<file path="src/rtl/exec_seq_pkg.sv">
// Shared opcodes, FSM state encoding and instruction field helpers for the
// execute sequencer.
package exec_seq_pkg;

  localparam logic [1:0] OP_LDI = 2'b00;
  localparam logic [1:0] OP_MOV = 2'b01;
  localparam logic [1:0] OP_ADD = 2'b10;
  localparam logic [1:0] OP_SUB = 2'b11;

  typedef enum logic [1:0] {
    ST_IDLE    = 2'd0,
    ST_READ_RS = 2'd1,
    ST_READ_RD = 2'd2,
    ST_WRITE   = 2'd3
  } state_t;

  localparam int OPC_MSB = 7;
  localparam int OPC_LSB = 6;
  localparam int RD_MSB  = 5;
  localparam int RD_LSB  = 4;
  localparam int RS_MSB  = 3;
  localparam int RS_LSB  = 2;
  localparam int IMM_MSB = 3;
  localparam int IMM_LSB = 0;

  function automatic logic [1:0] f_opcode(input logic [7:0] instr);
    return instr[OPC_MSB:OPC_LSB];
  endfunction

  function automatic logic [1:0] f_rd(input logic [7:0] instr);
    return instr[RD_MSB:RD_LSB];
  endfunction

  function automatic logic [1:0] f_rs(input logic [7:0] instr);
    return instr[RS_MSB:RS_LSB];
  endfunction

  function automatic logic [3:0] f_imm(input logic [7:0] instr);
    return instr[IMM_MSB:IMM_LSB];
  endfunction

endpackage

</file>
<file path="src/rtl/exec_sequencer_if.sv">
// Instruction handshake and register-file port bundle of the execute sequencer.
// master = sequencer side, slave = producer / register-file side.
interface exec_sequencer_if #(
  parameter int DATA_WIDTH = 8
) ();
  logic [7:0]            instr;
  logic                  instr_valid;
  logic                  instr_ready;
  logic [1:0]            rf_read_address;
  logic [DATA_WIDTH-1:0] rf_read_data;
  logic [1:0]            rf_write_address;
  logic [DATA_WIDTH-1:0] rf_write_data;
  logic                  rf_write_enable;
  logic                  done;
  logic                  flag_zero;
  logic                  flag_carry;

  modport master (
    input  instr, instr_valid, rf_read_data,
    output instr_ready, rf_read_address, rf_write_address, rf_write_data,
           rf_write_enable, done, flag_zero, flag_carry
  );

  modport slave (
    output instr, instr_valid, rf_read_data,
    input  instr_ready, rf_read_address, rf_write_address, rf_write_data,
           rf_write_enable, done, flag_zero, flag_carry
  );
endinterface

</file>
<file path="src/rtl/exec_seq_alu.sv">
// Combinational ALU of the execute sequencer: LDI/MOV/ADD/SUB with carry
// (borrow for SUB) and zero outputs.
module exec_seq_alu
  import exec_seq_pkg::*;
#(
  parameter int DATA_WIDTH = 8
) (
  input  logic [1:0]            i_opcode,
  input  logic [DATA_WIDTH-1:0] i_op_a,
  input  logic [DATA_WIDTH-1:0] i_op_b,
  input  logic [3:0]            i_imm4,
  output logic [DATA_WIDTH-1:0] o_result,
  output logic                  o_carry,
  output logic                  o_zero
);
  logic [DATA_WIDTH:0] w_sum;
  logic [DATA_WIDTH:0] w_diff;

  // The extra top bit of the difference is the borrow (set when a < b).
  assign w_sum  = {1'b0, i_op_a} + {1'b0, i_op_b};
  assign w_diff = {1'b0, i_op_a} - {1'b0, i_op_b};

  always_comb begin
    o_result = '0;
    o_carry  = 1'b0;
    case (i_opcode)
      OP_LDI:  o_result = DATA_WIDTH'(i_imm4);
      OP_MOV:  o_result = i_op_b;
      OP_ADD:  {o_carry, o_result} = w_sum;
      OP_SUB:  {o_carry, o_result} = w_diff;
      default: o_result = '0;
    endcase
  end

  assign o_zero = (o_result == '0);
endmodule

</file>
<file path="src/rtl/exec_sequencer.sv">
// Multi-cycle execute sequencer: walks operands through the single register
// file read port and issues one write-back per instruction. Optional flags: EXEC_SEQ_FLAGS_EN.
module exec_sequencer
  import exec_seq_pkg::*;
#(
  parameter int DATA_WIDTH = 8
) (
  input  logic             clk,
  input  logic             reset_n,
  exec_sequencer_if.master bus
);
  state_t                r_state;
  state_t                w_state_next;
  logic [7:0]            r_instr;
  logic [DATA_WIDTH-1:0] r_op_a;
  logic [DATA_WIDTH-1:0] r_op_b;
  logic [1:0]            r_rd_addr;
  logic [1:0]            r_wr_addr;
  logic [DATA_WIDTH-1:0] r_wr_data;

  logic [7:0]            w_cur_instr;
  logic [1:0]            w_opcode;
  logic [DATA_WIDTH-1:0] w_alu_a;
  logic [DATA_WIDTH-1:0] w_alu_b;
  logic [DATA_WIDTH-1:0] w_result;
  logic                  w_carry;
  logic                  w_zero;

  // Operands come straight from the read port in the cycle they are fetched,
  // so the result is ready on the edge entering WRITE; in WRITE itself the
  // latched copies reproduce the same result for the flag update.
  assign w_cur_instr = (r_state == ST_IDLE)    ? bus.instr        : r_instr;
  assign w_opcode    = f_opcode(w_cur_instr);
  assign w_alu_a     = (r_state == ST_READ_RD) ? bus.rf_read_data : r_op_a;
  assign w_alu_b     = (r_state == ST_READ_RS) ? bus.rf_read_data : r_op_b;

  exec_seq_alu #(.DATA_WIDTH(DATA_WIDTH)) u_alu (
    .i_opcode (w_opcode),
    .i_op_a   (w_alu_a),
    .i_op_b   (w_alu_b),
    .i_imm4   (f_imm(w_cur_instr)),
    .o_result (w_result),
    .o_carry  (w_carry),
    .o_zero   (w_zero)
  );

  always_ff @(posedge clk or negedge reset_n) begin
    if (!reset_n) r_state <= ST_IDLE;
    else          r_state <= w_state_next;
  end

  always_comb begin
    w_state_next        = r_state;
    bus.instr_ready     = 1'b0;
    bus.rf_write_enable = 1'b0;
    bus.done            = 1'b0;
    case (r_state)
      ST_IDLE: begin
        bus.instr_ready = 1'b1;
        if (bus.instr_valid)
          w_state_next = (w_opcode == OP_LDI) ? ST_WRITE : ST_READ_RS;
      end
      ST_READ_RS: w_state_next = (w_opcode == OP_MOV) ? ST_WRITE : ST_READ_RD;
      ST_READ_RD: w_state_next = ST_WRITE;
      ST_WRITE: begin
        bus.rf_write_enable = 1'b1;
        bus.done            = 1'b1;
        w_state_next        = ST_IDLE;
      end
      default: w_state_next = ST_IDLE;
    endcase
  end

  always_ff @(posedge clk or negedge reset_n) begin
    if (!reset_n) begin
      r_instr   <= '0;
      r_op_a    <= '0;
      r_op_b    <= '0;
      r_rd_addr <= '0;
      r_wr_addr <= '0;
      r_wr_data <= '0;
    end else begin
      if (r_state == ST_IDLE && bus.instr_valid) r_instr <= bus.instr;
      if (r_state == ST_IDLE && w_state_next == ST_READ_RS) r_rd_addr <= f_rs(bus.instr);
      if (r_state == ST_READ_RS) begin
        r_op_b <= bus.rf_read_data;
        if (w_state_next == ST_READ_RD) r_rd_addr <= f_rd(r_instr);
      end
      if (r_state == ST_READ_RD) r_op_a <= bus.rf_read_data;
      // Write port is level-sensitive: load only on the edge entering WRITE.
      if (w_state_next == ST_WRITE && r_state != ST_WRITE) begin
        r_wr_addr <= f_rd(w_cur_instr);
        r_wr_data <= w_result;
      end
    end
  end

  assign bus.rf_read_address  = r_rd_addr;
  assign bus.rf_write_address = r_wr_addr;
  assign bus.rf_write_data    = r_wr_data;

`ifdef EXEC_SEQ_FLAGS_EN
  logic r_zero;
  logic r_carry;

  always_ff @(posedge clk or negedge reset_n) begin
    if (!reset_n) begin
      r_zero  <= 1'b0;
      r_carry <= 1'b0;
    end else if (r_state == ST_WRITE) begin
      r_zero  <= w_zero;
      r_carry <= w_carry;
    end
  end

  assign bus.flag_zero  = r_zero;
  assign bus.flag_carry = r_carry;
`else
  logic w_unused_flags;
  assign w_unused_flags = w_zero ^ w_carry;
  assign bus.flag_zero  = 1'b0;
  assign bus.flag_carry = 1'b0;
`endif
endmodule

</file>
<file path="src/flat_wrapper.sv">
// flat-port wrapper written by rule: the top's interface ports become plain ports
module exec_sequencer_flat import exec_seq_pkg::*;
#(
  parameter int DATA_WIDTH = 8
)
  (clk, reset_n, bus_instr, bus_instr_valid, bus_rf_read_data, bus_instr_ready, bus_rf_read_address, bus_rf_write_address, bus_rf_write_data, bus_rf_write_enable, bus_done, bus_flag_zero, bus_flag_carry);
  exec_sequencer_if #(.DATA_WIDTH(DATA_WIDTH)) bus_i ();
  input  logic clk;
  input  logic reset_n;
  input wire logic [$bits(bus_i.instr)-1:0] bus_instr;
  input wire logic [$bits(bus_i.instr_valid)-1:0] bus_instr_valid;
  input wire logic [$bits(bus_i.rf_read_data)-1:0] bus_rf_read_data;
  output wire logic [$bits(bus_i.instr_ready)-1:0] bus_instr_ready;
  output wire logic [$bits(bus_i.rf_read_address)-1:0] bus_rf_read_address;
  output wire logic [$bits(bus_i.rf_write_address)-1:0] bus_rf_write_address;
  output wire logic [$bits(bus_i.rf_write_data)-1:0] bus_rf_write_data;
  output wire logic [$bits(bus_i.rf_write_enable)-1:0] bus_rf_write_enable;
  output wire logic [$bits(bus_i.done)-1:0] bus_done;
  output wire logic [$bits(bus_i.flag_zero)-1:0] bus_flag_zero;
  output wire logic [$bits(bus_i.flag_carry)-1:0] bus_flag_carry;
  assign bus_i.instr = bus_instr;
  assign bus_i.instr_valid = bus_instr_valid;
  assign bus_i.rf_read_data = bus_rf_read_data;
  assign bus_instr_ready = bus_i.instr_ready;
  assign bus_rf_read_address = bus_i.rf_read_address;
  assign bus_rf_write_address = bus_i.rf_write_address;
  assign bus_rf_write_data = bus_i.rf_write_data;
  assign bus_rf_write_enable = bus_i.rf_write_enable;
  assign bus_done = bus_i.done;
  assign bus_flag_zero = bus_i.flag_zero;
  assign bus_flag_carry = bus_i.flag_carry;
  exec_sequencer #(.DATA_WIDTH(DATA_WIDTH)) u_core (.clk(clk), .reset_n(reset_n), .bus(bus_i));
endmodule
</file>
<file path="config.mk">
export PLATFORM = asap7
export DESIGN_NAME = exec_sequencer_flat
export DESIGN_NICKNAME = d
export VERILOG_FILES = /design/src/rtl/exec_seq_pkg.sv /design/src/rtl/exec_sequencer_if.sv /design/src/rtl/exec_seq_alu.sv /design/src/rtl/exec_sequencer.sv /design/src/flat_wrapper.sv
export SDC_FILE = /design/constraint.sdc
export NUM_CORES = 1
export LEC_CHECK = 0
export ABC_AREA = 1
export CAP_MARGIN = 20
export CELL_PAD_IN_SITES_DETAIL_PLACEMENT = 2
export CELL_PAD_IN_SITES_GLOBAL_PLACEMENT = 2
export CORE_ASPECT_RATIO = 1.75
export CORE_MARGIN = 2
export CORE_UTILIZATION = 45
export CORNER = TC
export DETAILED_ROUTE_END_ITERATION = 16
export DONT_BUFFER_PORTS = 1
export PLACE_DENSITY_LB_ADDON = 0.12
export SLEW_MARGIN = 20
export SYNTH_ARGS = -nofsm -noshare
export SYNTH_HDL_FRONTEND = slang
export SYNTH_HIERARCHICAL = 1
export SYNTH_MINIMUM_KEEP_SIZE = 0
export SYNTH_SLANG_ARGS = --single-unit
export TNS_END_PERCENT = 1
</file>
<file path="constraint.sdc">
# times in ps, capacitances in fF
create_clock -name clk -period 880 [get_ports clk]
set_input_delay 44 -clock clk [delete_from_list [all_inputs] [get_ports clk]]
set_output_delay 44 -clock clk [all_outputs]
set_load 1 [all_outputs]
</file>
==> results of run 1 <==
-- per-layer routing --
| metal | track usage (%) | up-vias | share of wire (%) |
|---|---|---|---|
| M4 | 1.34 | 32 | 4.2 |
| M5 | 2.17 | 0 | 4.3 |
| M7 | 0 | - | 0 |
| M6 | 0 | 0 | 0 |
| M1 | - | 1180 | - |
| M3 | 16.8 | 88 | 62 |
| M2 | 10.5 | 1704 | 29 |
-- placed cells by master (no fill, tap or decap) --
| cell | n |
|---|---|
| NOR2x1 | 57 |
| INVx4 | 2 |
| DFFASRHQNx1 | 38 |
| NAND3x1 | 10 |
| FAx1 | 2 |
| BUFx10 | 1 |
| XNOR2x1 | 1 |
| INVx1 | 58 |
| NAND2x2 | 15 |
| AND3x1 | 3 |
| XOR2x1 | 1 |
| TIELOx1 | 2 |
| NOR2x2 | 5 |
| OAI21x1 | 35 |
| BUFx4 | 5 |
| AOI21x1 | 23 |
| AOI211x1 | 1 |
| TIEHIx1 | 38 |
| XNOR2x2 | 6 |
| BUFx2 | 11 |
| NAND3x2 | 9 |
| NOR3x1 | 1 |
| OA21x2 | 1 |
| AND2x2 | 9 |
| MAJx2 | 1 |
| NOR3x2 | 1 |
| BUFx8 | 1 |
| NAND2x1 | 23 |
| INVx2 | 4 |
| AND2x6 | 1 |
| OAI22x1 | 3 |
| BUFx6f | 4 |
| XOR2x2 | 7 |
| AO21x1 | 34 |
-- cell type report --
class | instances | area (sq um) | area share (%)
timing repair buffer | 15 | 1.39 | 2.59
multi-input combinational | 249 | 29.2 | 54.7
clock buffer | 7 | 0.889 | 1.66
tap | 98 | 2.86 | 5.34
inverter | 63 | 2.86 | 5.34
clock inverter | 1 | 0.0875 | 0.164
sequential | 38 | 14.4 | 26.9
tie | 40 | 1.75 | 3.27
-- worst max-delay path by stage --
| stage | start | to | slack, ps |
|---|---|---|---|
| floorplan | u_core/r_state[0] | u_core/bus.rf_write_data[6] | 413 |
| global placement | u_core/r_state[0] | u_core/bus.rf_write_data[6] | 383 |
| detailed placement | u_core/r_state[0] | u_core/bus.rf_write_data[6] | 368 |
| CTS | u_core/r_state[0] | u_core/bus.rf_write_data[6] | 370 |
| global route | u_core/r_state[0] | u_core/bus.rf_write_data[6] | 344 |
| finish | u_core/r_state[0] | u_core/bus.rf_write_data[6] | 372 |
-- registers in the layout, indices dropped and copies added (netlist names) --
signal	count
u_core/r_op_a	8
u_core/r_state	2
u_core/r_instr	8
u_core/bus.rf_read_address	2
u_core/r_op_b	8
u_core/bus.rf_write_data	8
u_core/bus.rf_write_address	2
-- per-stage QoR --
step | hold slack [ps] | worst slack [ps] | area [sq um] | cells
after global routing | 0.325 | 344 | 53.5 | 511
final | 2.84 | 372 | 53.5 | 511
after CTS | 0.251 | 370 | 53.4 | 510
after detailed placement | 24.0 | 368 | 51.7 | 492
after floorplan | 22.8 | 413 | 49.6 | 402
after global placement | 23.9 | 383 | 51.1 | 488
-- critical path: stages (launching register included) --
cell,delay (ps)
DFFASRHQNx1,90
INVx2,20
NOR2x1,72
NOR2x1,29
AO21x1,38
INVx1,16
NAND2x1,16
INVx1,17
FAx1,45
NAND3x1,46
NAND3x1,16
AOI21x1,22
NOR3x2,14
INVx1,20
NAND3x2,14
NAND2x2,13
==> impl_metrics.tcl, run 1 <==
set metrics [dict create \
    status "finished, final reports clean" \
    rsz0062_at_grt "no" \
    initial_core_util_pct 46.9 \
    drive_gt1_share_pct 20.1 \
    gp_congestion 0.549 \
    min_path_cells 1 \
    clock_latency_ps 57 \
    wirelength_um 1050 \
    syn2layout_area_growth_pct 11.7 \
    setup.worst_path.start_class "register" \
    critPathMaxFanout 17 \
    clkTransAtPathRegs_ps 25 \
    crit_path_end_kind "register" \
    syn_inst 364 \
    wl_m2_um 306 \
    fin_crit_ps 508 \
    fillers 720 \
    die_area_sq_um 208 \
    synth_area_per_cell_sq_um 0.132 \
    cts_setup_buffers 0 \
    die_w_um 11.8 \
    grt_max_degree 39 \
    cts_max_level 2 \
    io_pins 36 \
    cts_tree "done" \
    max-clock-path-buffers 2 \
    drt-wirelength-per-cell_um 2.06 \
    drtPass1Iterations 2 \
    report.final.slew_viol_count 0 \
    num_vias 3004 \
    worst_pin_slew_ps 175 \
    drc_errors 0 \
    clkSinkCount 38 \
    arrival_ps 549 \
    reg2reg_to "u_core/bus.rf_write_data[6]" \
    antenna_left 0 \
    min_path_type "in2reg" \
    ys_warn_count 34 \
    fp.coreArea_sq_um 102 \
    worst_r2r_path_depth 15 \
    row_count 49 \
    nNetsFinal 433 \
    io_buffer_count 0 \
    finalSetupViolCount 0 \
    dieHeight_um 17.6 \
    tns_ps 0 \
    diodes 0 \
    grt_overflow 0 \
    wl_m4_um 44 \
    cts_made_buffers 5 \
    min_from "bus_rf_read_data[4]" \
    finalHoldViolations 0 \
    post-route-period-util_pct 57.7 \
    worst_clock_skew_ps 3.41 \
    grt_use_total_pct 6.50 \
    slew_headroom_pct 45.4 \
    required_ps 922 \
    cts_root_buf "BUFx4" \
    cts_resized 0 \
    worstSetupPathType "reg2reg" \
    grt_pass1_vias 3159 \
    fin_util_pct 52.3 \
    worstReg2RegStart "u_core/r_state[0]" \
    drt-initial-drc-count 27 \
    min_to "u_core/r_op_a[4]" \
    grt_pass1_wl_um 1690 \
    drv_cap 0 \
    viasPerCell 5.88 \
    m3WireLength_um 657 \
    synth.cell_area_sq_um 47.9 \
    fmax_mhz 1970 \
    dpl.hpwl_um 871 \
    reg2reg_slack_ps 372 \
    hold_buffers 10 \
]
Power of run 1 is left out: the tool's default activity adds up to more than one toggle a clock period on the data nets, which glitch-free logic cannot reach.
==> run 2, diff against run 1 <==
--- a/config.mk
+++ b/config.mk
@@ -11,7 +11,7 @@
 export CELL_PAD_IN_SITES_GLOBAL_PLACEMENT = 2
 export CORE_ASPECT_RATIO = 1.75
 export CORE_MARGIN = 2
-export CORE_UTILIZATION = 45
+export CORE_UTILIZATION = 38
 export CORNER = TC
 export DETAILED_ROUTE_END_ITERATION = 16
 export DONT_BUFFER_PORTS = 1
==> constraint.sdc (replaced) <==
# times in ps, capacitances in fF
create_clock -name clk -period 450 [get_ports clk]
set_input_delay 22.5 -clock clk [delete_from_list [all_inputs] [get_ports clk]]
set_output_delay 22.5 -clock clk [all_outputs]
set_load 1 [all_outputs]
==> run 2 against run 1 <==
Core utilization down 6.2 points. Sequential share of layout area down 1.5 points. Highest routed layer unchanged. Flip-flop and latch count unchanged. Non-clock buffer count up 38. Via count up 6.2%. Design area up 6.0%. Critical endpoint unchanged.
==> impl_metrics.tcl, run 2 (same netlist as run 1, synthesis figures left out) <==
set metrics [dict create \
    status "finished, final reports clean" \
    finalHoldViolations 0 \
    cts_max_level 2 \
    drive_gt1_share_pct 27.7 \
    dpl.hpwl_um 906 \
    clock_latency_ps 58 \
    cts_tree "done" \
    drc_errors 0 \
    wirelength_um 1130 \
    clkSinkCount 38 \
    arrival_ps 469 \
    fp.coreArea_sq_um 123 \
    critPathMaxFanout 17 \
    cp_top_family "simple AND/OR/NAND/NOR gates" \
    syn2layout_area_growth_pct 18.4 \
    slew_headroom_pct 39.5 \
    grt_max_degree 39 \
    post-route-period-util_pct 95.3 \
    io_pins 36 \
    die_area_sq_um 235 \
    critPathMaxStageDelay_ps 67 \
    setup.worst_path.start_class "register" \
    drt-initial-drc-count 48 \
    fin_util_pct 46.2 \
    dp.cells 508 \
    min_path_type "in2reg" \
    drv_cap 0 \
    fin_crit_ps 429 \
    worstSetupPathType "reg2reg" \
    initial_core_util_pct 39.0 \
    crit_path_end_kind "register" \
    final_common_cell "INVx1" \
    clkTransAtPathRegs_ps 26 \
    seq_area_sq_um 14.4 \
    cts_made_buffers 5 \
    drt-wirelength-per-cell_um 2.03 \
    antenna_left 0 \
    fillers 826 \
    worst_pin_slew_ps 194 \
    report.final.slew_viol_count 0 \
    required_ps 490 \
    grt_overflow 0 \
    gp_congestion 0.536 \
    grt_use_total_pct 6.04 \
    grt_pass1_vias 3390 \
    cp_num_buf_inv 3 \
    grt_pass1_wl_um 1780 \
    multi_input_area_sq_um 29.4 \
    cp_slowest_cell "DFFASRHQNx1" \
    cts_root_buf "BUFx4" \
    viasPerCell 5.71 \
    dieHeight_um 18.9 \
    final_cell_mix "INVx1, NOR2x1, BUFx2, DFFASRHQNx1, TIEHIx1" \
    fmax_mhz 2330 \
    stdcell_count 559 \
    row_count 54 \
    num_vias 3190 \
    worst_clock_skew_ps 3.25 \
    diodes 0 \
    die_w_um 12.5 \
    io_buffer_count 0 \
    crit_chain "INVx2 -> NOR2x2 -> NOR2x1 -> AO21x1 -> AND2x6 -> FAx1 -> INVx1 -> NAND3x1 -> NAND3x1 -> AOI21x1 -> NOR3x2 -> INVx2 -> NAND3x2 -> NAND2x2" \
    rsz0062_at_grt "no" \
    nNetsFinal 471 \
    drtPass1Iterations 2 \
    max-clock-path-buffers 2 \
    finalSetupViolCount 0 \
]
[run 2: path summary, 6_finish.rpt]
path | from | endpoint | slack [ps] | cells past startpoint
max | u_core/r_state[0] | u_core/bus.rf_write_data[6] | 21 | 14
min | bus_rf_read_data[5] | u_core/r_op_b[5] | 2 | 2
max reg2reg | u_core/r_state[0] | u_core/bus.rf_write_data[6] | 21 | 14
min reg2reg | u_core/bus.rf_write_address[0] | u_core/bus.rf_write_address[0] | 71 | 3
max in group asynchronous | reset_n | u_core/r_op_a[7] | 398 | 2
min in group asynchronous | reset_n | u_core/bus.rf_read_address[1] | 6 | 2
[run 2: routing by layer]
metal	vias to the layer above	GRT usage (%)	wire length, um
M2	1823	9.93	347
M5	0	2.03	53
M3	71	15.5	699
M7	-	0	0
M6	0	0	0
M4	38	0.984	33
M1	1258	-	-
[run 2: through the flow]
| step | area [sq um] | TNS (ps) | setup slack [ps] | hold WS (ps) |
|---|---|---|---|---|
| after CTS | 56.2 | 0 | 8.17 | 0.117 |
| after detailed placement | 52.4 | 0 | 8.84 | 2.54 |
| after global placement | 52.4 | 0 | 15.7 | 2.57 |
| after floorplan | 49.7 | -4.01 | -4.01 | 1.34 |
| final | 56.7 | 0 | 21.3 | 1.64 |
| after global routing | 56.7 | 0 | 0.804 | 0.153 |
[run 2: worst reg2reg max path, delay by kind of cell (launching register included)]
| family | cells | stage delay, ps |
|---|---|---|
| adder cells (fa/ha/maj) | 1 | 28 |
| AND/OR/NAND/NOR | 8 | 196 |
| buffers and inverters | 3 | 64 |
| flip-flops | 1 | 67 |
| AO/OA/AOI/OAI | 2 | 58 |
[run 2: layout make-up]
cell class | count | area share (%)
multi-input combinational | 249 | 51.8
sequential | 38 | 25.4
timing repair buffer | 53 | 7.33
tap | 108 | 5.55
inverter | 63 | 5.07
tie | 40 | 3.09
clock buffer | 7 | 1.57
clock inverter | 1 | 0.154
[run 2: repair_timing]
action | CTS | global route
resized for setup | 0 | 1
endpoints found under the hold margin | 64 | 3
hold buffers | 38 | 3
setup buffers | 0 | 2
endpoints found under the setup margin | 0 | 3
Power of run 2 is left out for the same reason.
==> run 3, diff against run 2 <==
--- a/config.mk
+++ b/config.mk
@@ -6,15 +6,15 @@
 export NUM_CORES = 1
 export LEC_CHECK = 0
 export ABC_AREA = 1
+export BUFFER_PORTS_ARGS = -buffer_cell BUFx3_ASAP7_75t_R
 export CAP_MARGIN = 20
 export CELL_PAD_IN_SITES_DETAIL_PLACEMENT = 2
 export CELL_PAD_IN_SITES_GLOBAL_PLACEMENT = 2
 export CORE_ASPECT_RATIO = 1.75
 export CORE_MARGIN = 2
-export CORE_UTILIZATION = 38
+export CORE_UTILIZATION = 36
 export CORNER = TC
 export DETAILED_ROUTE_END_ITERATION = 16
-export DONT_BUFFER_PORTS = 1
 export PLACE_DENSITY_LB_ADDON = 0.12
 export SLEW_MARGIN = 20
 export SYNTH_ARGS = -nofsm -noshare
==> constraint.sdc (replaced) <==
# times in ps, capacitances in fF
create_clock -name clk -period 450 [get_ports clk]
set_input_delay 45 -clock clk [delete_from_list [all_inputs] [get_ports clk]]
set_output_delay 45 -clock clk [all_outputs]
set_load 1 [all_outputs]
==> run 3 against run 2 <==
Maximum frequency fell by 1.0%. Critical endpoint is now u_core/bus.rf_write_data[7]. Final cell count fell by 0.72%. Flip-flop and latch count did not move.
==> impl_metrics.tcl, run 3 (same netlist as run 1, synthesis figures left out) <==
set metrics [dict create \
    stdcell_area_sq_um 56.7 \
    final_common_cell "INVx1" \
    final_cell_mix "INVx1, NOR2x1, BUFx3, DFFASRHQNx1, TIEHIx1" \
    syn2layout_area_growth_pct 18.4 \
    diodes 0 \
    io_pins 36 \
    grt_use_total_pct 5.73 \
    cts_max_level 2 \
    cts_setup_buffers 0 \
    status "finished, final reports clean" \
    stdcell_count 555 \
    gp_congestion 0.559 \
    drtPass1Iterations 4 \
    io_buffer_count 33 \
    row_count 55 \
    grt_pass1_vias 3324 \
    hold_buffers 0 \
    cts_resized 0 \
    cts_tree "done" \
    drc_errors 0 \
    whs_ps 5.42 \
    fin_crit_ps 433 \
    viasPerCell 5.59 \
    dieHeight_um 19.3 \
    die_area_sq_um 245 \
    dp.cells 546 \
    reg2reg_to "u_core/bus.rf_write_data[7]" \
    busiest_layer "M3" \
    fp.coreArea_sq_um 128 \
    setup.worst_path.start_class "register" \
    wirelength_um 1100 \
    worst_clock_skew_ps 2.98 \
    post-route-period-util_pct 96.3 \
    nNetsFinal 465 \
    use_m3_pct 14.9 \
    slew_headroom_pct 59.9 \
    antenna_left 0 \
    finalSetupViolCount 0 \
    clock_latency_ps 57 \
    arrival_ps 475 \
    drv_cap 0 \
    min_path_type "in2reg" \
    grt_overflow 0 \
    max-clock-path-buffers 2 \
    rsz0062_at_grt "no" \
    clkSinkCount 38 \
    fin_util_pct 44.2 \
    num_vias 3105 \
    min_from "bus_instr[1]" \
    use_m4_pct 1.21 \
    worstSetupPathType "reg2reg" \
    critPathCapture "u_core/bus.rf_write_data[7]" \
    drt-initial-drc-count 45 \
    cts_made_buffers 5 \
    worst_pin_slew_ps 128 \
    worst_r2r_path_depth 15 \
    drive_gt1_share_pct 26.7 \
    critPathMaxFanout 12 \
    die_w_um 12.7 \
    m2_usage_pct 9.25 \
    cts_root_buf "BUFx4" \
    report.final.slew_viol_count 0 \
    finalHoldViolations 0 \
    reg2reg_slack_ps 17 \
    place_area_sq_um 55.7 \
    dpl.hpwl_um 943 \
    clkTransAtPathRegs_ps 24 \
    grt_max_degree 39 \
    required_ps 492 \
    fmax_mhz 2310 \
    fillers 885 \
    crit_path_end_kind "register" \
    drt-wirelength-per-cell_um 1.99 \
    cp-startpoint "u_core/r_state[0]" \
    initial_core_util_pct 37.3 \
    grt_pass1_wl_um 1780 \
    worstReg2RegStart "u_core/r_state[0]" \
]
-- run 3: cell count changes in the layout (fill, tap and decap cells not counted), sizes merged --
cell / delta
BUF: -6
-- run 3: metal layers --
metal | wire length (um) | vias up
M1 | - | 1244
M2 | 333 | 1754
M7 | 0 | -
M6 | 0 | 0
M3 | 686 | 77
M4 | 39 | 30
M5 | 44 | 0
-- run 3: through the flow --
stage | setup WS (ps) | setup TNS [ps]
global route | 2.43 | 0
CTS | 17.0 | 0
floorplan | -4.01 | -4.01
detailed placement | 15.3 | 0
global placement | 19.6 | 0
finish | 16.9 | 0
-- run 3: worst min-delay path by stage --
| stage | end | slack (ps) | depth (start not counted) |
|---|---|---|---|
| after global placement | u_core/r_instr[5] | 67 | 1 |
| after detailed placement | u_core/r_instr[1] | 68 | 1 |
| after CTS | u_core/r_instr[1] | 2 | 1 |
| after global routing | u_core/r_instr[1] | 3 | 2 |
| final | u_core/r_instr[1] | 5 | 2 |
| after floorplan | u_core/bus.rf_read_address[0] | 24 | 0 |
-- run 3: final cells by class --
cell class              count  area [sq um]  share of cell area [%]
multi-input cells         249          29.3                    51.7
well taps                 110          3.21                    5.66
clock buffers               7         0.889                    1.57
tie cells                  40          1.75                    3.09
repair buffers             47          4.16                    7.33
inverters                  63          2.87                    5.07
flip-flops and latches     38          14.4                    25.4
clock inverters             1        0.0875                   0.154
-- run 3: critical path: stages, from the launching register on --
cell and delay [ps]:
DFFASRHQNx1 68, INVx2 20, AND2x2 45, BUFx3 34, NOR2x1 12, AO21x1 37
XNOR2x2 48, NOR2x1 26, NAND2x1 21, OAI21x1 14, AND2x2 23, OAI21x1 13
NOR2x1 11, INVx1 17, NAND3x2 14, NAND2x2 12
Power of run 3 is left out for the same reason.
